**src/rtl/mem_arb_pkg.sv**
```systemverilog
// Shared encodings and default widths for the memory arbiter slice.
package mem_arb_pkg;

    localparam int DEF_NUM_PORTS = 2;
    localparam int DEF_ADDR_W    = 64;
    localparam int DEF_DATA_W    = 64;
    localparam int DEF_RAM_LAT   = 1;

    typedef enum logic [1:0] {
        OP_RSVD0 = 2'b00,
        OP_LOAD  = 2'b01,
        OP_STORE = 2'b10,
        OP_RSVD3 = 2'b11
    } mem_op_e;

    typedef enum logic [1:0] {
        FAULT_NONE     = 2'b00,
        FAULT_ACCESS   = 2'b01,
        FAULT_MISALIGN = 2'b10,
        FAULT_ILLEGAL  = 2'b11
    } fault_e;

    typedef enum logic [1:0] {
        ST_IDLE  = 2'b00,
        ST_ISSUE = 2'b01,
        ST_WAIT  = 2'b10,
        ST_RESP  = 2'b11
    } arb_state_e;

    function automatic logic op_is_legal(input logic [1:0] op);
        return (op == OP_LOAD) || (op == OP_STORE);
    endfunction

endpackage

```
**src/rtl/rr_arbiter.sv**
```systemverilog
// Round-robin grant: first requester after last_grant_i, wrapping, one-hot out.
module rr_arbiter
#(
    parameter int  NUM_PORTS = 2,
    localparam int PORT_W    = (NUM_PORTS > 1) ? $clog2(NUM_PORTS) : 1
) (
    input  logic [NUM_PORTS-1:0] req_i,
    input  logic [PORT_W-1:0]    last_grant_i,
    output logic [NUM_PORTS-1:0] grant_o
);

    logic found;
    int   target;

    always_comb begin
        grant_o = '0;
        found   = 1'b0;
        target  = 0;
        for (int off = 1; off <= NUM_PORTS; off++) begin
            target = int'(last_grant_i) + off;
            if (target >= NUM_PORTS) begin
                target = target - NUM_PORTS;
            end
            for (int p = 0; p < NUM_PORTS; p++) begin
                if (!found && req_i[p] && (p == target)) begin
                    grant_o[p] = 1'b1;
                    found      = 1'b1;
                end
            end
        end
    end

endmodule

```
**src/rtl/mem_arbiter.sv**
```systemverilog
// Multi-port memory arbiter: round-robin grant, one RAM transaction in flight.
// Optional per-port acceptance counters on grant_count_o when MEM_ARB_PERF_EN is defined.
//
//   state    | meaning
//   ST_IDLE  | accept one granted request; reserved ops go straight to ST_RESP
//   ST_ISSUE | ram_enable_o high for exactly this cycle
//   ST_WAIT  | down-count RAM_LAT-1 cycles, capture RAM response at terminal count
//   ST_RESP  | rsp_valid_o strobe to originating port, update last grant
module mem_arbiter
    import mem_arb_pkg::*;
#(
    parameter int  NUM_PORTS = DEF_NUM_PORTS,
    parameter int  ADDR_W    = DEF_ADDR_W,
    parameter int  DATA_W    = DEF_DATA_W,
    parameter int  RAM_LAT   = DEF_RAM_LAT,
    localparam int MASK_W    = DATA_W / 8
) (
    input  logic                        clk_i,
    input  logic                        reset_i,
    input  logic [NUM_PORTS-1:0]        req_valid_i,
    output logic [NUM_PORTS-1:0]        req_ready_o,
    input  logic [2*NUM_PORTS-1:0]      req_op_i,
    input  logic [MASK_W*NUM_PORTS-1:0] req_mask_i,
    input  logic [ADDR_W*NUM_PORTS-1:0] req_addr_i,
    input  logic [DATA_W*NUM_PORTS-1:0] req_data_i,
    output logic [NUM_PORTS-1:0]        rsp_valid_o,
    output logic [DATA_W-1:0]           rsp_data_o,
    output logic [1:0]                  rsp_fault_o,
    output logic                        ram_enable_o,
    output logic [1:0]                  ram_op_o,
    output logic [MASK_W-1:0]           ram_mask_o,
    output logic [ADDR_W-1:0]           ram_addr_o,
    output logic [DATA_W-1:0]           ram_data_o,
    input  logic [DATA_W-1:0]           ram_resp_i,
    input  logic [1:0]                  ram_fault_i
`ifdef MEM_ARB_PERF_EN
    ,
    output logic [32*NUM_PORTS-1:0]     grant_count_o
`endif
);

    localparam int PORT_W = (NUM_PORTS > 1) ? $clog2(NUM_PORTS) : 1;
    localparam int CNT_W  = (RAM_LAT > 1) ? $clog2(RAM_LAT) : 1;
    localparam logic [PORT_W-1:0] LAST_PORT = PORT_W'(NUM_PORTS - 1);
    localparam logic [CNT_W-1:0]  WAIT_INIT = CNT_W'(RAM_LAT - 1);

    arb_state_e            state_q;
    logic [PORT_W-1:0]     last_grant_q;
    logic [PORT_W-1:0]     port_q;
    logic [CNT_W-1:0]      wait_cnt_q;
    logic                  ram_enable_q;
    logic [1:0]            ram_op_q;
    logic [MASK_W-1:0]     ram_mask_q;
    logic [ADDR_W-1:0]     ram_addr_q;
    logic [DATA_W-1:0]     ram_data_q;
    logic [NUM_PORTS-1:0]  rsp_valid_q;
    logic [DATA_W-1:0]     rsp_data_q;
    logic [1:0]            rsp_fault_q;

    logic [NUM_PORTS-1:0]  grant;
    logic [PORT_W-1:0]     grant_idx;
    logic [1:0]            sel_op;
    logic [MASK_W-1:0]     sel_mask;
    logic [ADDR_W-1:0]     sel_addr;
    logic [DATA_W-1:0]     sel_data;
    logic                  accept;

    rr_arbiter #(.NUM_PORTS(NUM_PORTS)) u_rr (
        .req_i        (req_valid_i),
        .last_grant_i (last_grant_q),
        .grant_o      (grant)
    );

    always_comb begin
        grant_idx = '0;
        sel_op    = '0;
        sel_mask  = '0;
        sel_addr  = '0;
        sel_data  = '0;
        for (int i = 0; i < NUM_PORTS; i++) begin
            if (grant[i]) begin
                grant_idx = PORT_W'(i);
                sel_op    = req_op_i[2*i +: 2];
                sel_mask  = req_mask_i[MASK_W*i +: MASK_W];
                sel_addr  = req_addr_i[ADDR_W*i +: ADDR_W];
                sel_data  = req_data_i[DATA_W*i +: DATA_W];
            end
        end
    end

    // Ready is combinational so a core sees acceptance in the same cycle it asks.
    assign req_ready_o = (state_q == ST_IDLE && !reset_i) ? grant : '0;
    assign accept      = |req_ready_o;

    always_ff @(posedge clk_i) begin
        if (reset_i) begin
            state_q      <= ST_IDLE;
            last_grant_q <= LAST_PORT;
            port_q       <= '0;
            wait_cnt_q   <= '0;
            ram_enable_q <= 1'b0;
            ram_op_q     <= '0;
            ram_mask_q   <= '0;
            ram_addr_q   <= '0;
            ram_data_q   <= '0;
            rsp_valid_q  <= '0;
            rsp_data_q   <= '0;
            rsp_fault_q  <= '0;
        end else begin
            ram_enable_q <= 1'b0;
            case (state_q)
                ST_IDLE: begin
                    if (accept) begin
                        port_q <= grant_idx;
                        if (op_is_legal(sel_op)) begin
                            ram_enable_q <= 1'b1;
                            ram_op_q     <= sel_op;
                            ram_mask_q   <= sel_mask;
                            ram_addr_q   <= sel_addr;
                            ram_data_q   <= sel_data;
                            state_q      <= ST_ISSUE;
                        end else begin
                            rsp_valid_q <= grant;
                            rsp_data_q  <= '0;
                            rsp_fault_q <= FAULT_ILLEGAL;
                            state_q     <= ST_RESP;
                        end
                    end
                end
                ST_ISSUE: begin
                    wait_cnt_q <= WAIT_INIT;
                    state_q    <= ST_WAIT;
                end
                ST_WAIT: begin
                    if (wait_cnt_q == '0) begin
                        rsp_valid_q <= NUM_PORTS'(1) << port_q;
                        rsp_data_q  <= (ram_op_q == OP_LOAD) ? ram_resp_i : '0;
                        rsp_fault_q <= ram_fault_i;
                        state_q     <= ST_RESP;
                    end else begin
                        wait_cnt_q <= wait_cnt_q - CNT_W'(1);
                    end
                end
                ST_RESP: begin
                    rsp_valid_q  <= '0;
                    rsp_data_q   <= '0;
                    rsp_fault_q  <= '0;
                    last_grant_q <= port_q;
                    state_q      <= ST_IDLE;
                end
                default: state_q <= ST_IDLE;
            endcase
        end
    end

    assign ram_enable_o = ram_enable_q;
    assign ram_op_o     = ram_op_q;
    assign ram_mask_o   = ram_mask_q;
    assign ram_addr_o   = ram_addr_q;
    assign ram_data_o   = ram_data_q;
    assign rsp_valid_o  = rsp_valid_q;
    assign rsp_data_o   = rsp_data_q;
    assign rsp_fault_o  = rsp_fault_q;

`ifdef MEM_ARB_PERF_EN
    logic [31:0] grant_cnt_q [NUM_PORTS];

    // Counters saturate at all-ones instead of wrapping.
    always_ff @(posedge clk_i) begin
        if (reset_i) begin
            for (int i = 0; i < NUM_PORTS; i++) begin
                grant_cnt_q[i] <= '0;
            end
        end else begin
            for (int i = 0; i < NUM_PORTS; i++) begin
                if (req_ready_o[i] && (grant_cnt_q[i] != '1)) begin
                    grant_cnt_q[i] <= grant_cnt_q[i] + 32'd1;
                end
            end
        end
    end

    always_comb begin
        grant_count_o = '0;
        for (int i = 0; i < NUM_PORTS; i++) begin
            grant_count_o[32*i +: 32] = grant_cnt_q[i];
        end
    end
`else
    // Counters are omitted entirely; arbitration timing is unaffected.
`endif

endmodule

```
**config.mk**
```make
export PLATFORM = asap7
export DESIGN_NAME = mem_arbiter
export DESIGN_NICKNAME = d
export VERILOG_FILES = /design/src/rtl/mem_arb_pkg.sv /design/src/rtl/rr_arbiter.sv /design/src/rtl/mem_arbiter.sv
export SDC_FILE = /design/constraint.sdc
export NUM_CORES = 1
export LEC_CHECK = 0
export BUFFER_PORTS_ARGS = -buffer_cell BUFx4_ASAP7_75t_R
export CAP_MARGIN = 20
export CORE_UTILIZATION = 55
export CORNER = TC
export CTS_BUF_LIST = BUFx4_ASAP7_75t_R
export DETAILED_ROUTE_END_ITERATION = 10
export PLACE_DENSITY = 0.86
export SLEW_MARGIN = 10
export SYNTH_ARGS = -nofsm -noshare
export SYNTH_HDL_FRONTEND = slang
export SYNTH_SLANG_ARGS = --single-unit
```
**constraint.sdc**
```tcl
# times in ps, capacitances in fF
create_clock -name clk_i -period 480 [get_ports clk_i]
set_input_delay 72 -clock clk_i [delete_from_list [all_inputs] [get_ports clk_i]]
set_output_delay 72 -clock clk_i [all_outputs]
set_load 10 [all_outputs]
```
# Word-level counts from Yosys, hierarchy flattened
# Index checks and enable logic that the tools add are counted.
# word_totals
ff_bits	212
inputBits	346
out_inout_bits	209
elab_cells	95
# op_classes
addsub	5
order_cmp	2
n_eq_ne	11
shifts	1
mux	38
bitwise	2
n_reduce_logical	24
# ops
cell	n
two-way mux 64 bit	8
one-hot mux 64 bit (3 select lines)	1
equality test 2 x 32 -> 1 bit, first input constant	2
>= comparator 32 x 3 -> 1 bit, second input constant	2
zero test 32 bit	2
two-way mux 32 bit	2
subtractor 32 x 3 -> 32 bit, second input constant	2
two-way mux 2 bit	12
two-way mux 8 bit	2
one-hot mux 2 bit (3 select lines)	2
two-way mux 1 bit	9
logical AND 1 bit	8
one-hot mux 2 bit (4 select lines)	1
equality test 2 x 1 -> 1 bit, second input constant	3
equality test 2 bit, second input constant	3
!= test 2 bit, second input constant	3
zero test 1 bit	4
AND reduction 2 bit	2
AND reduction 4 bit	1
adder 1 x 2 -> 3 bit, second input constant	1
AND reduction 3 bit	1
nonzero test 3 bit	1
OR reduction 3 bit	1
adder 1 x 1 -> 2 bit, second input constant	1
8 further kinds	9

# Longest topological paths before layout
# Gate-level depths: netlist (run 1).
# depth
depth_word	24
mapped_depth	8
mapped_depth_nobuf	5

# Hierarchy
# From an unflattened synthesis (run 1), not the netlist that was laid out.
# unflattened
hier_cells	1223
hier_area_um2	169.463
# by_module_without_submodules
module	instances	cells_each	area_per_inst_um2	seq_area_each_um2
mem_arbiter	1	1220	169.186	61.528
rr_arbiter	1	3	0.277	0.000

# Worst setup path before layout (run 1)
# OpenSTA, ideal clock, no wires.
# synth_path
path_kind	input port to flip-flop
startpoint	input port reset_i
endpoint	register ram_addr_q[0], in the netlist ram_addr_o[0]
setup_ps	20.5
arrival_ps	274.6
required_ps	459.5
path_slack_ps	184.9
stages	7
n_path_buf	3
path_cell_list	BUFx3 > INVx1 > AND4x1 > OA21x2 > BUFx4f > BUFx2 > OA211x2
# synth_via
elab_chain_cells	5
# synth_lines
item	line_no	text
start: declaration	mem_arbiter.sv:19	input logic reset_i,
zero test 1 bit	mem_arbiter.sv:92	assign req_ready_o = (state_q == ST_IDLE && !reset_i) ? grant : '0;
logical AND 1 bit	mem_arbiter.sv:92	
two-way mux 2 bit	mem_arbiter.sv:92	
OR reduction 2 bit	mem_arbiter.sv:93	assign accept = |req_ready_o;
AND reduction 3 bit (no source line)	-	
end signal: assignment	mem_arbiter.sv:119	ram_addr_q <= sel_addr;
end: declaration	mem_arbiter.sv:54	logic [ADDR_W-1:0] ram_addr_q;
# Several ways; a longest one is shown, not always the timed one.
# A chain may end at the register's enable or synchronous reset.

# Worst setup path in the final report (run 1)
# layout_path
startpoint	register last_grant_q
endpoint	output port req_ready_o[1]
# layout_via
elab_chain_cells	19
word_cells_on_any_way	28
classes_between	add/sub: 4; order compare: 2; eq/ne: 2; mux: 8; reduce/logical: 12
# layout_lines
item	line_no	text
start: declaration	mem_arbiter.sv:48	logic [PORT_W-1:0] last_grant_q;
start signal: assignment	mem_arbiter.sv:148	last_grant_q <= port_q;
adder 1 x 1 -> 2 bit	rr_arbiter.sv:20	target = int'(last_grant_i) + off;
subtractor 32 x 3 -> 32 bit / >= comparator 32 x 3 -> 1 bit (equally long branches)	rr_arbiter.sv:22, rr_arbiter.sv:21	
two-way mux 32 bit	rr_arbiter.sv:21	if (target >= NUM_PORTS) begin
zero test 32 bit	rr_arbiter.sv:25	if (!found && req_i[p] && (p == target)) begin
logical AND 1 bit	rr_arbiter.sv:25	
two-way mux 1 bit	rr_arbiter.sv:25	
zero test 1 bit	rr_arbiter.sv:25	
logical AND 1 bit (2 in a row)	rr_arbiter.sv:25	
two-way mux 1 bit	rr_arbiter.sv:25	
zero test 1 bit	rr_arbiter.sv:25	
logical AND 1 bit (2 in a row)	rr_arbiter.sv:25	
two-way mux 1 bit	rr_arbiter.sv:25	
zero test 1 bit	rr_arbiter.sv:25	
logical AND 1 bit (2 in a row)	rr_arbiter.sv:25	
two-way mux 1 bit *	rr_arbiter.sv:25	
two-way mux 2 bit *	mem_arbiter.sv:92	
end: declaration	mem_arbiter.sv:21	output logic [NUM_PORTS-1:0] req_ready_o,
# Every way passes the cells marked *; elsewhere a longest branch is shown, timed or not.

==> flow_summary.json, run 1 <==
{
  "p_leak_nw": 217.0,
  "stdcell_area_um2": 218.6,
  "r2r_cells": 5,
  "drive_gt1_frac": 0.5908,
  "hpwl_um": 3524,
  "pwr-share-seq": 0.393,
  "cp.required_ps": 408,
  "hold_depth": 2,
  "r2r_setup_slack_ps": 84,
  "sw_frac_of_total": 0.3334,
  "grt_pass1_vias": 13050,
  "antenna_cells": 0,
  "finalHoldViolations": 0,
  "drt-total-wl_um": 4846,
  "drt_iter0_markers": 479,
  "preCtsSetupSlack_ps": 95.97,
  "post_dp_cell_area_um2": 211.6,
  "comb_power_share": 0.340,
  "holdCritPathClass": "in -> reg",
  "grt_max_degree": 165,
  "slew_headroom": 0.1711,
  "fin_skew_ps": 7.293,
  "startpoint_type": "flop",
  "cts_made_buffers": 39,
  "fin_ws_ps": 78.11,
  "regArea_um2": 61.53,
  "wire_per_inst_um": 2.803,
  "drv_cap": 0,
  "cts.repair.resized": 0,
  "initial_utilization": 0.5584,
  "cts_setup_buffers": 0,
  "syn-instance-count": 1097,
  "worstPathMaxFanout": 58,
  "ys_seq_elements": 211,
  "fmaxAchievable_mhz": 2488,
  "final_max_slew_viol_count": 0,
  "cts-htree-levels": 2,
  "p_int_mw": 1.014,
  "status": "finished clean",
  "die_x_um": 19.19,
  "p_sw_uw": 507.5,
  "finalSetupViolCount": 0,
  "power_frac_clock": 0.267,
  "port_buffers": 554,
  "syn_area_um2": 162.6,
  "drc": 0,
  "power.density_mw_per_mm2": 6964,
  "rows": 63,
  "syn-num-nets": 1443,
  "vdd_drop_max_mv": 2.737,
  "yosysSeqAreaShare": 0.3784,
  "ys_warn_count": 1,
  "ys.flop_type": "DFFHQNx1",
  "die_area_um2": 368.4,
  "numClockSinks": 211,
  "io_pins": 555,
  "endpoint_kind": "output port",
  "cts_tree": "built",
  "clk_latency_ps": 92,
  "multi_input_area_um2": 77.27,
  "synth.distinct_cells": 30,
  "grt_overflow": 0,
  "ant_nets": 0,
  "async_flop_share": 0,
  "clkSlewWorstSetupHoldPaths_ps": 19,
  "clock-root-buffer": "BUFx4",
  "globalRouteTotalUtil": 0.1509,
  "die-height_um": 19.19,
  "place.gp.congestion": 0.6180,
  "via_count": 14180,
  "tightest_slew_ps": 265.3,
  "area_growth_pct": 34.42,
  "post-route-period-util": 0.8373,
  "fin_nets": 1924,
  "avgSynthCellArea_um2": 0.1482,
  "fin_crit_ps": 401.9,
  "clk_path_buf_depth": 3,
  "rsz0062_at_grt": "no",
  "grt_pass1_wl_um": 7078,
  "crit_type": "reg -> out",
  "setup_tns_ps": 0,
  "cp_data_arrival_time_ps": 330,
  "detail_route.vias_per_cell": 8.202,
  "core_um2": 291.2,
  "dr.pass1.iters": 4,
  "nFillCells": 1274
}
==> worst paths after layout <==
check | startpoint | endpoint
setup / recovery | last_grant_q | req_ready_o[1]
hold / removal | ram_resp_i[48] | rsp_data_o[48]
setup reg to reg | state_q[1] | ram_data_o[31]
hold reg to reg | rsp_fault_o[1] | rsp_fault_o[1]
==> through the flow <==
| stage | hold slack, ps | utilization | instances | total power, mW |
|---|---|---|---|---|
| after detailed placement | 58.92 | 0.7268 | 1660 | 1.130 |
| after global routing | 0.06423 | 0.7506 | 1729 | 1.556 |
| after global placement | 58.91 | 0.7268 | 1660 | 1.126 |
| after CTS | 3.511 | 0.7488 | 1727 | 1.520 |
| final | 6.284 | 0.7506 | 1729 | 1.522 |
| after floorplan | 56.31 | - | 1097 | 0.9870 |
==> final cells by class <==
cell class,instances,area share
Timing Repair Buffer,585,0.2761
Multi-Input combinational cell,527,0.3536
Sequential cell,211,0.2815
Clock inverter,9,0.002402
Inverter,214,0.04303
Clock buffer,57,0.02662
Tap cell,126,0.01681
==> logic make-up (layout without fill, tap and decap cells) <==
logic type / after synthesis / in the layout / synth area share
AOI/OAI and AO/OA: 499 / 499 / 0.4580
buffers and inverters: 359 / 865 / 0.1463
DFF: 211 / 211 / 0.3784
and+or+nand+nor: 28 / 28 / 0.01722
==> power by group through the flow <==
stage	logic [mW]	registers, mW	clock network (mW)
5_1_grt	0.530	0.599	0.427
3_5_place_dp	0.513	0.617	0
6_report	0.517	0.598	0.407
3_3_place_gp	0.510	0.616	0
2_1_floorplan	0.374	0.613	0
4_1_cts	0.514	0.598	0.407
==> routing by layer <==
metal	track usage	wire length (µm)	vias to the layer above
M7	0	0	-
M6	0	0	0
M5	0.05638	349	4
M4	0.09812	855	371
M3	0.2892	2174	1412
M2	0.3016	1467	7276
M1	-	-	5119
==> registers in the layout (all words and copies together), names as in the netlist, 2 cells and up <==
| name | cells |
|---|---|
| ram_op_o | 2 |
| rsp_data_o | 64 |
| state_q | 2 |
| ram_addr_o | 64 |
| rsp_valid_o | 2 |
| ram_data_o | 64 |
| ram_mask_o | 8 |
| rsp_fault_o | 2 |
==> cell usage in the layout (no fill, tap or decap), drive strengths merged, types with 2 or more instances in the layout <==
cell type,instances
BUF,642
NOR2,3
AO211,136
AOI21,3
AND4,2
NAND2,7
AOI211,4
DFFHQN,211
AND2,6
OA211,138
OA221,2
AND3,5
OA21,6
AO32,201
INV,223
OR2,2
AO21,6
==> critical path, stage by stage (launching register included) <==
cell and delay [ps]:
DFFHQNx1 68, OA21x2 37, BUFx3 49, AND3x1 41
BUFx4 38
==> synth_stat cells, drive strengths merged, types with 3 or more instances <==
| cell type | instances | share of area |
|---|---|---|
| AO21 | 6 | 0.0032 |
| AOI211 | 4 | 0.0043 |
| NOR2 | 3 | 0.0016 |
| AND3 | 5 | 0.0027 |
| INV | 214 | 0.058 |
| AO32 | 201 | 0.14 |
| BUF | 145 | 0.089 |
| AOI21 | 3 | 0.0022 |
| OA211 | 138 | 0.099 |
| OA21 | 6 | 0.0038 |
| AND2 | 6 | 0.0043 |
| DFFHQN | 211 | 0.38 |
| AO211 | 136 | 0.20 |
| NAND2 | 7 | 0.0041 |
==> repair_timing <==
item                                    in CTS  in global routing
endpoints found under the hold margin        4                  1
endpoints found under the setup margin       0                  0
hold buffers                                 1                  1
No activity file was read; power rests on OpenSTA's default activity.
==> run 2, diff against run 1 <==
Settings changed: ABC_AREA from default to 1, CORE_UTILIZATION 55 to 51, PLACE_DENSITY 0.86 to 0.8.
Clock period 480 ps to 395 ps, I/O delays scaled along.
==> flow_summary.json, run 2 <==
{
  "hpwl_um": 3488,
  "finalSetupViolCount": 37,
  "post_dp_cell_area_um2": 217.7,
  "wl_m3_um": 2146,
  "core_um2": 320.4,
  "cts_tree": "built",
  "drc": 0,
  "worstPathMaxFanout": 99,
  "stdcell_area_um2": 230.2,
  "grt_max_degree": 137,
  "syn_area_um2": 166.4,
  "syn-num-nets": 1691,
  "clkSlewWorstSetupHoldPaths_ps": 17,
  "status": "finished, violations left",
  "grt_pass1_wl_um": 7284,
  "place.gp.congestion": 0.6122,
  "drt-total-wl_um": 4814,
  "initial_utilization": 0.5192,
  "clk_latency_ps": 94,
  "p_leak_nw": 233.2,
  "dr_wl_m4_um": 779,
  "cp.required_ps": 474,
  "vdd_drop_max_mv": 3.654,
  "fin_crit_ps": 407.1,
  "fin_skew_ps": 7.140,
  "final_max_slew_viol_count": 46,
  "post-route-period-util": 1.031,
  "startpoint_type": "flop",
  "endpoint_kind": "flop",
  "syn-instance-count": 1345,
  "synth_top_area_frac": 0.3699,
  "dr.pass1.iters": 4,
  "drt_iter0_markers": 308,
  "fin_ws_ps": -12.10,
  "cp_data_arrival_time_ps": 486,
  "io_pins": 555,
  "fmaxAchievable_mhz": 2456,
  "fin_nets": 2251,
  "die-height_um": 20.06,
  "slew_headroom": -0.1709,
  "ys_seq_elements": 211,
  "clock-root-buffer": "BUFx4",
  "rsz0062_at_grt": "no",
  "die_area_um2": 402.4,
  "tightest_slew_ps": 374.7,
  "die_x_um": 20.06,
  "regArea_um2": 61.53,
  "port_buffers": 554,
  "synth_top_cell_by_area": "DFFHQNx1",
  "rows": 66,
  "crit_type": "reg -> reg",
  "cts-htree-levels": 2,
  "holdCritPathClass": "in -> reg",
  "yosysMostFrequentCell": "NAND2x1",
  "antenna_cells": 0,
  "ys.flop_type": "DFFHQNx1",
  "synth.distinct_cells": 23,
  "violations": "slew limit, setup timing",
  "synth.area.top_cells": "DFFHQNx1, AOI21x1, NAND2x1, OAI21x1, AO32x1",
  "drive_gt1_frac": 0.3774,
  "grt_overflow": 0,
  "yosysSeqAreaShare": 0.3699,
  "ys_warn_count": 1,
  "via_count": 14670,
  "ys_top_cells_by_count": "NAND2x1, INVx1, DFFHQNx1, AOI21x1, OAI21x1",
  "finalHoldViolations": 0,
  "wire_per_inst_um": 2.336,
  "mostFrequentLayoutCell": "BUFx4",
  "numClockSinks": 211,
  "globalRouteTotalUtil": 0.1393,
  "avgSynthCellArea_um2": 0.1237,
  "cts_made_buffers": 39,
  "ant_nets": 0,
  "clk_path_buf_depth": 3,
  "grt_pass1_vias": 13640,
  "drv_cap": 0,
  "nFillCells": 1645,
  "layout_common_cells": "BUFx4, NAND2x1, INVx1",
  "power.density_mw_per_mm2": 7450,
  "detail_route.vias_per_cell": 7.118,
  "area_growth_pct": 38.35,
  "wl_m2_um": 1527,
  "async_flop_share": 0,
  "setup_tns_ps": -199.2,
  "multi_input_area_um2": 83.27
}
[run 2: cell count changes after synthesis, sizes merged, moves of 3 or more]
cell | before | now
AO21 | 6 | 1
AO211 | 136 | 0
AO32 | 201 | 138
AOI21 | 3 | 204
AOI211 | 4 | 1
BUF | 145 | 128
INV | 214 | 221
NAND2 | 7 | 270
NOR2 | 3 | 8
OA21 | 6 | 9
OA211 | 138 | 1
OAI21 | 0 | 142
[run 2: critical path: stages, from the launching register on]
cell	delay, ps
DFFHQNx1	84
NAND2x1	19
NOR2x1	23
OAI21x1	35
BUFx10	43
OAI21x1	55
AOI21x1	18
[run 2: final timing paths]
path | end | cells past startpoint | startpoint | slack, ps
setup reg to reg | ram_addr_o[62] | 6 | state_q[1] | -12
hold reg to reg | ram_data_o[17] | 3 | ram_data_o[17] | 63
setup / recovery | ram_addr_o[62] | 6 | state_q[1] | -12
hold / removal | rsp_fault_o[1] | 3 | ram_fault_i[1] | 10
[run 2: cell type report]
type / instances / area share
Clock inverter: 5 / 0.001584
Clock buffer: 60 / 0.02661
Timing Repair Buffer: 647 / 0.2840
Sequential cell: 211 / 0.2673
Tap cell: 132 / 0.01672
Inverter: 221 / 0.04200
Multi-Input combinational cell: 785 / 0.3618
[run 2: what timing repair did]
action                     in CTS  in global routing
cloned                          0                  1
resized for setup               6                  0
setup endpoints to repair       1                 69
hold endpoints to repair       65                  0
hold buffers                   66                  0
pin swaps                       0                  5
setup buffers                   1                  7
[run 2: logic make-up after synthesis]
family / Yosys count / synth area share
compound gates: 498 / 0.3488
buf+inv: 349 / 0.1296
simple gates: 286 / 0.1507
flops: 211 / 0.3699
xor+xnor: 1 / 0.0009641
[run 2: power by group]
| group | switching (mW) | leakage, nW | internal (mW) |
|---|---|---|---|
| Sequential | 0.00890 | 46.4 | 0.675 |
| Combinational | 0.322 | 179 | 0.201 |
| Clock | 0.235 | 7.55 | 0.273 |
[run 2: per-layer routing]
layer	global-route usage	share of wire	vias to the layer above
M4	0.08215	0.16	362
M2	0.2895	0.32	7564
M1	-	-	5610
M5	0.05679	0.075	2
M6	0	0	0
M3	0.2590	0.45	1133
M7	0	0	-
[run 2: metrics by stage]
step | total power [mW] | hold slack (ps) | std cells | setup WS (ps) | util
5_1_grt | 1.758 | 2.111 | 2061 | 7.334 | 0.7183
6_report | 1.715 | 9.979 | 2061 | -12.10 | 0.7183
3_5_place_dp | 1.212 | 63.13 | 1921 | 21.37 | 0.6795
3_3_place_gp | 1.211 | 62.79 | 1921 | 26.62 | 0.6795
4_1_cts | 1.713 | 6.445 | 2053 | 26.50 | 0.7154
2_1_floorplan | 1.074 | 67.13 | 1345 | 85.10 | -
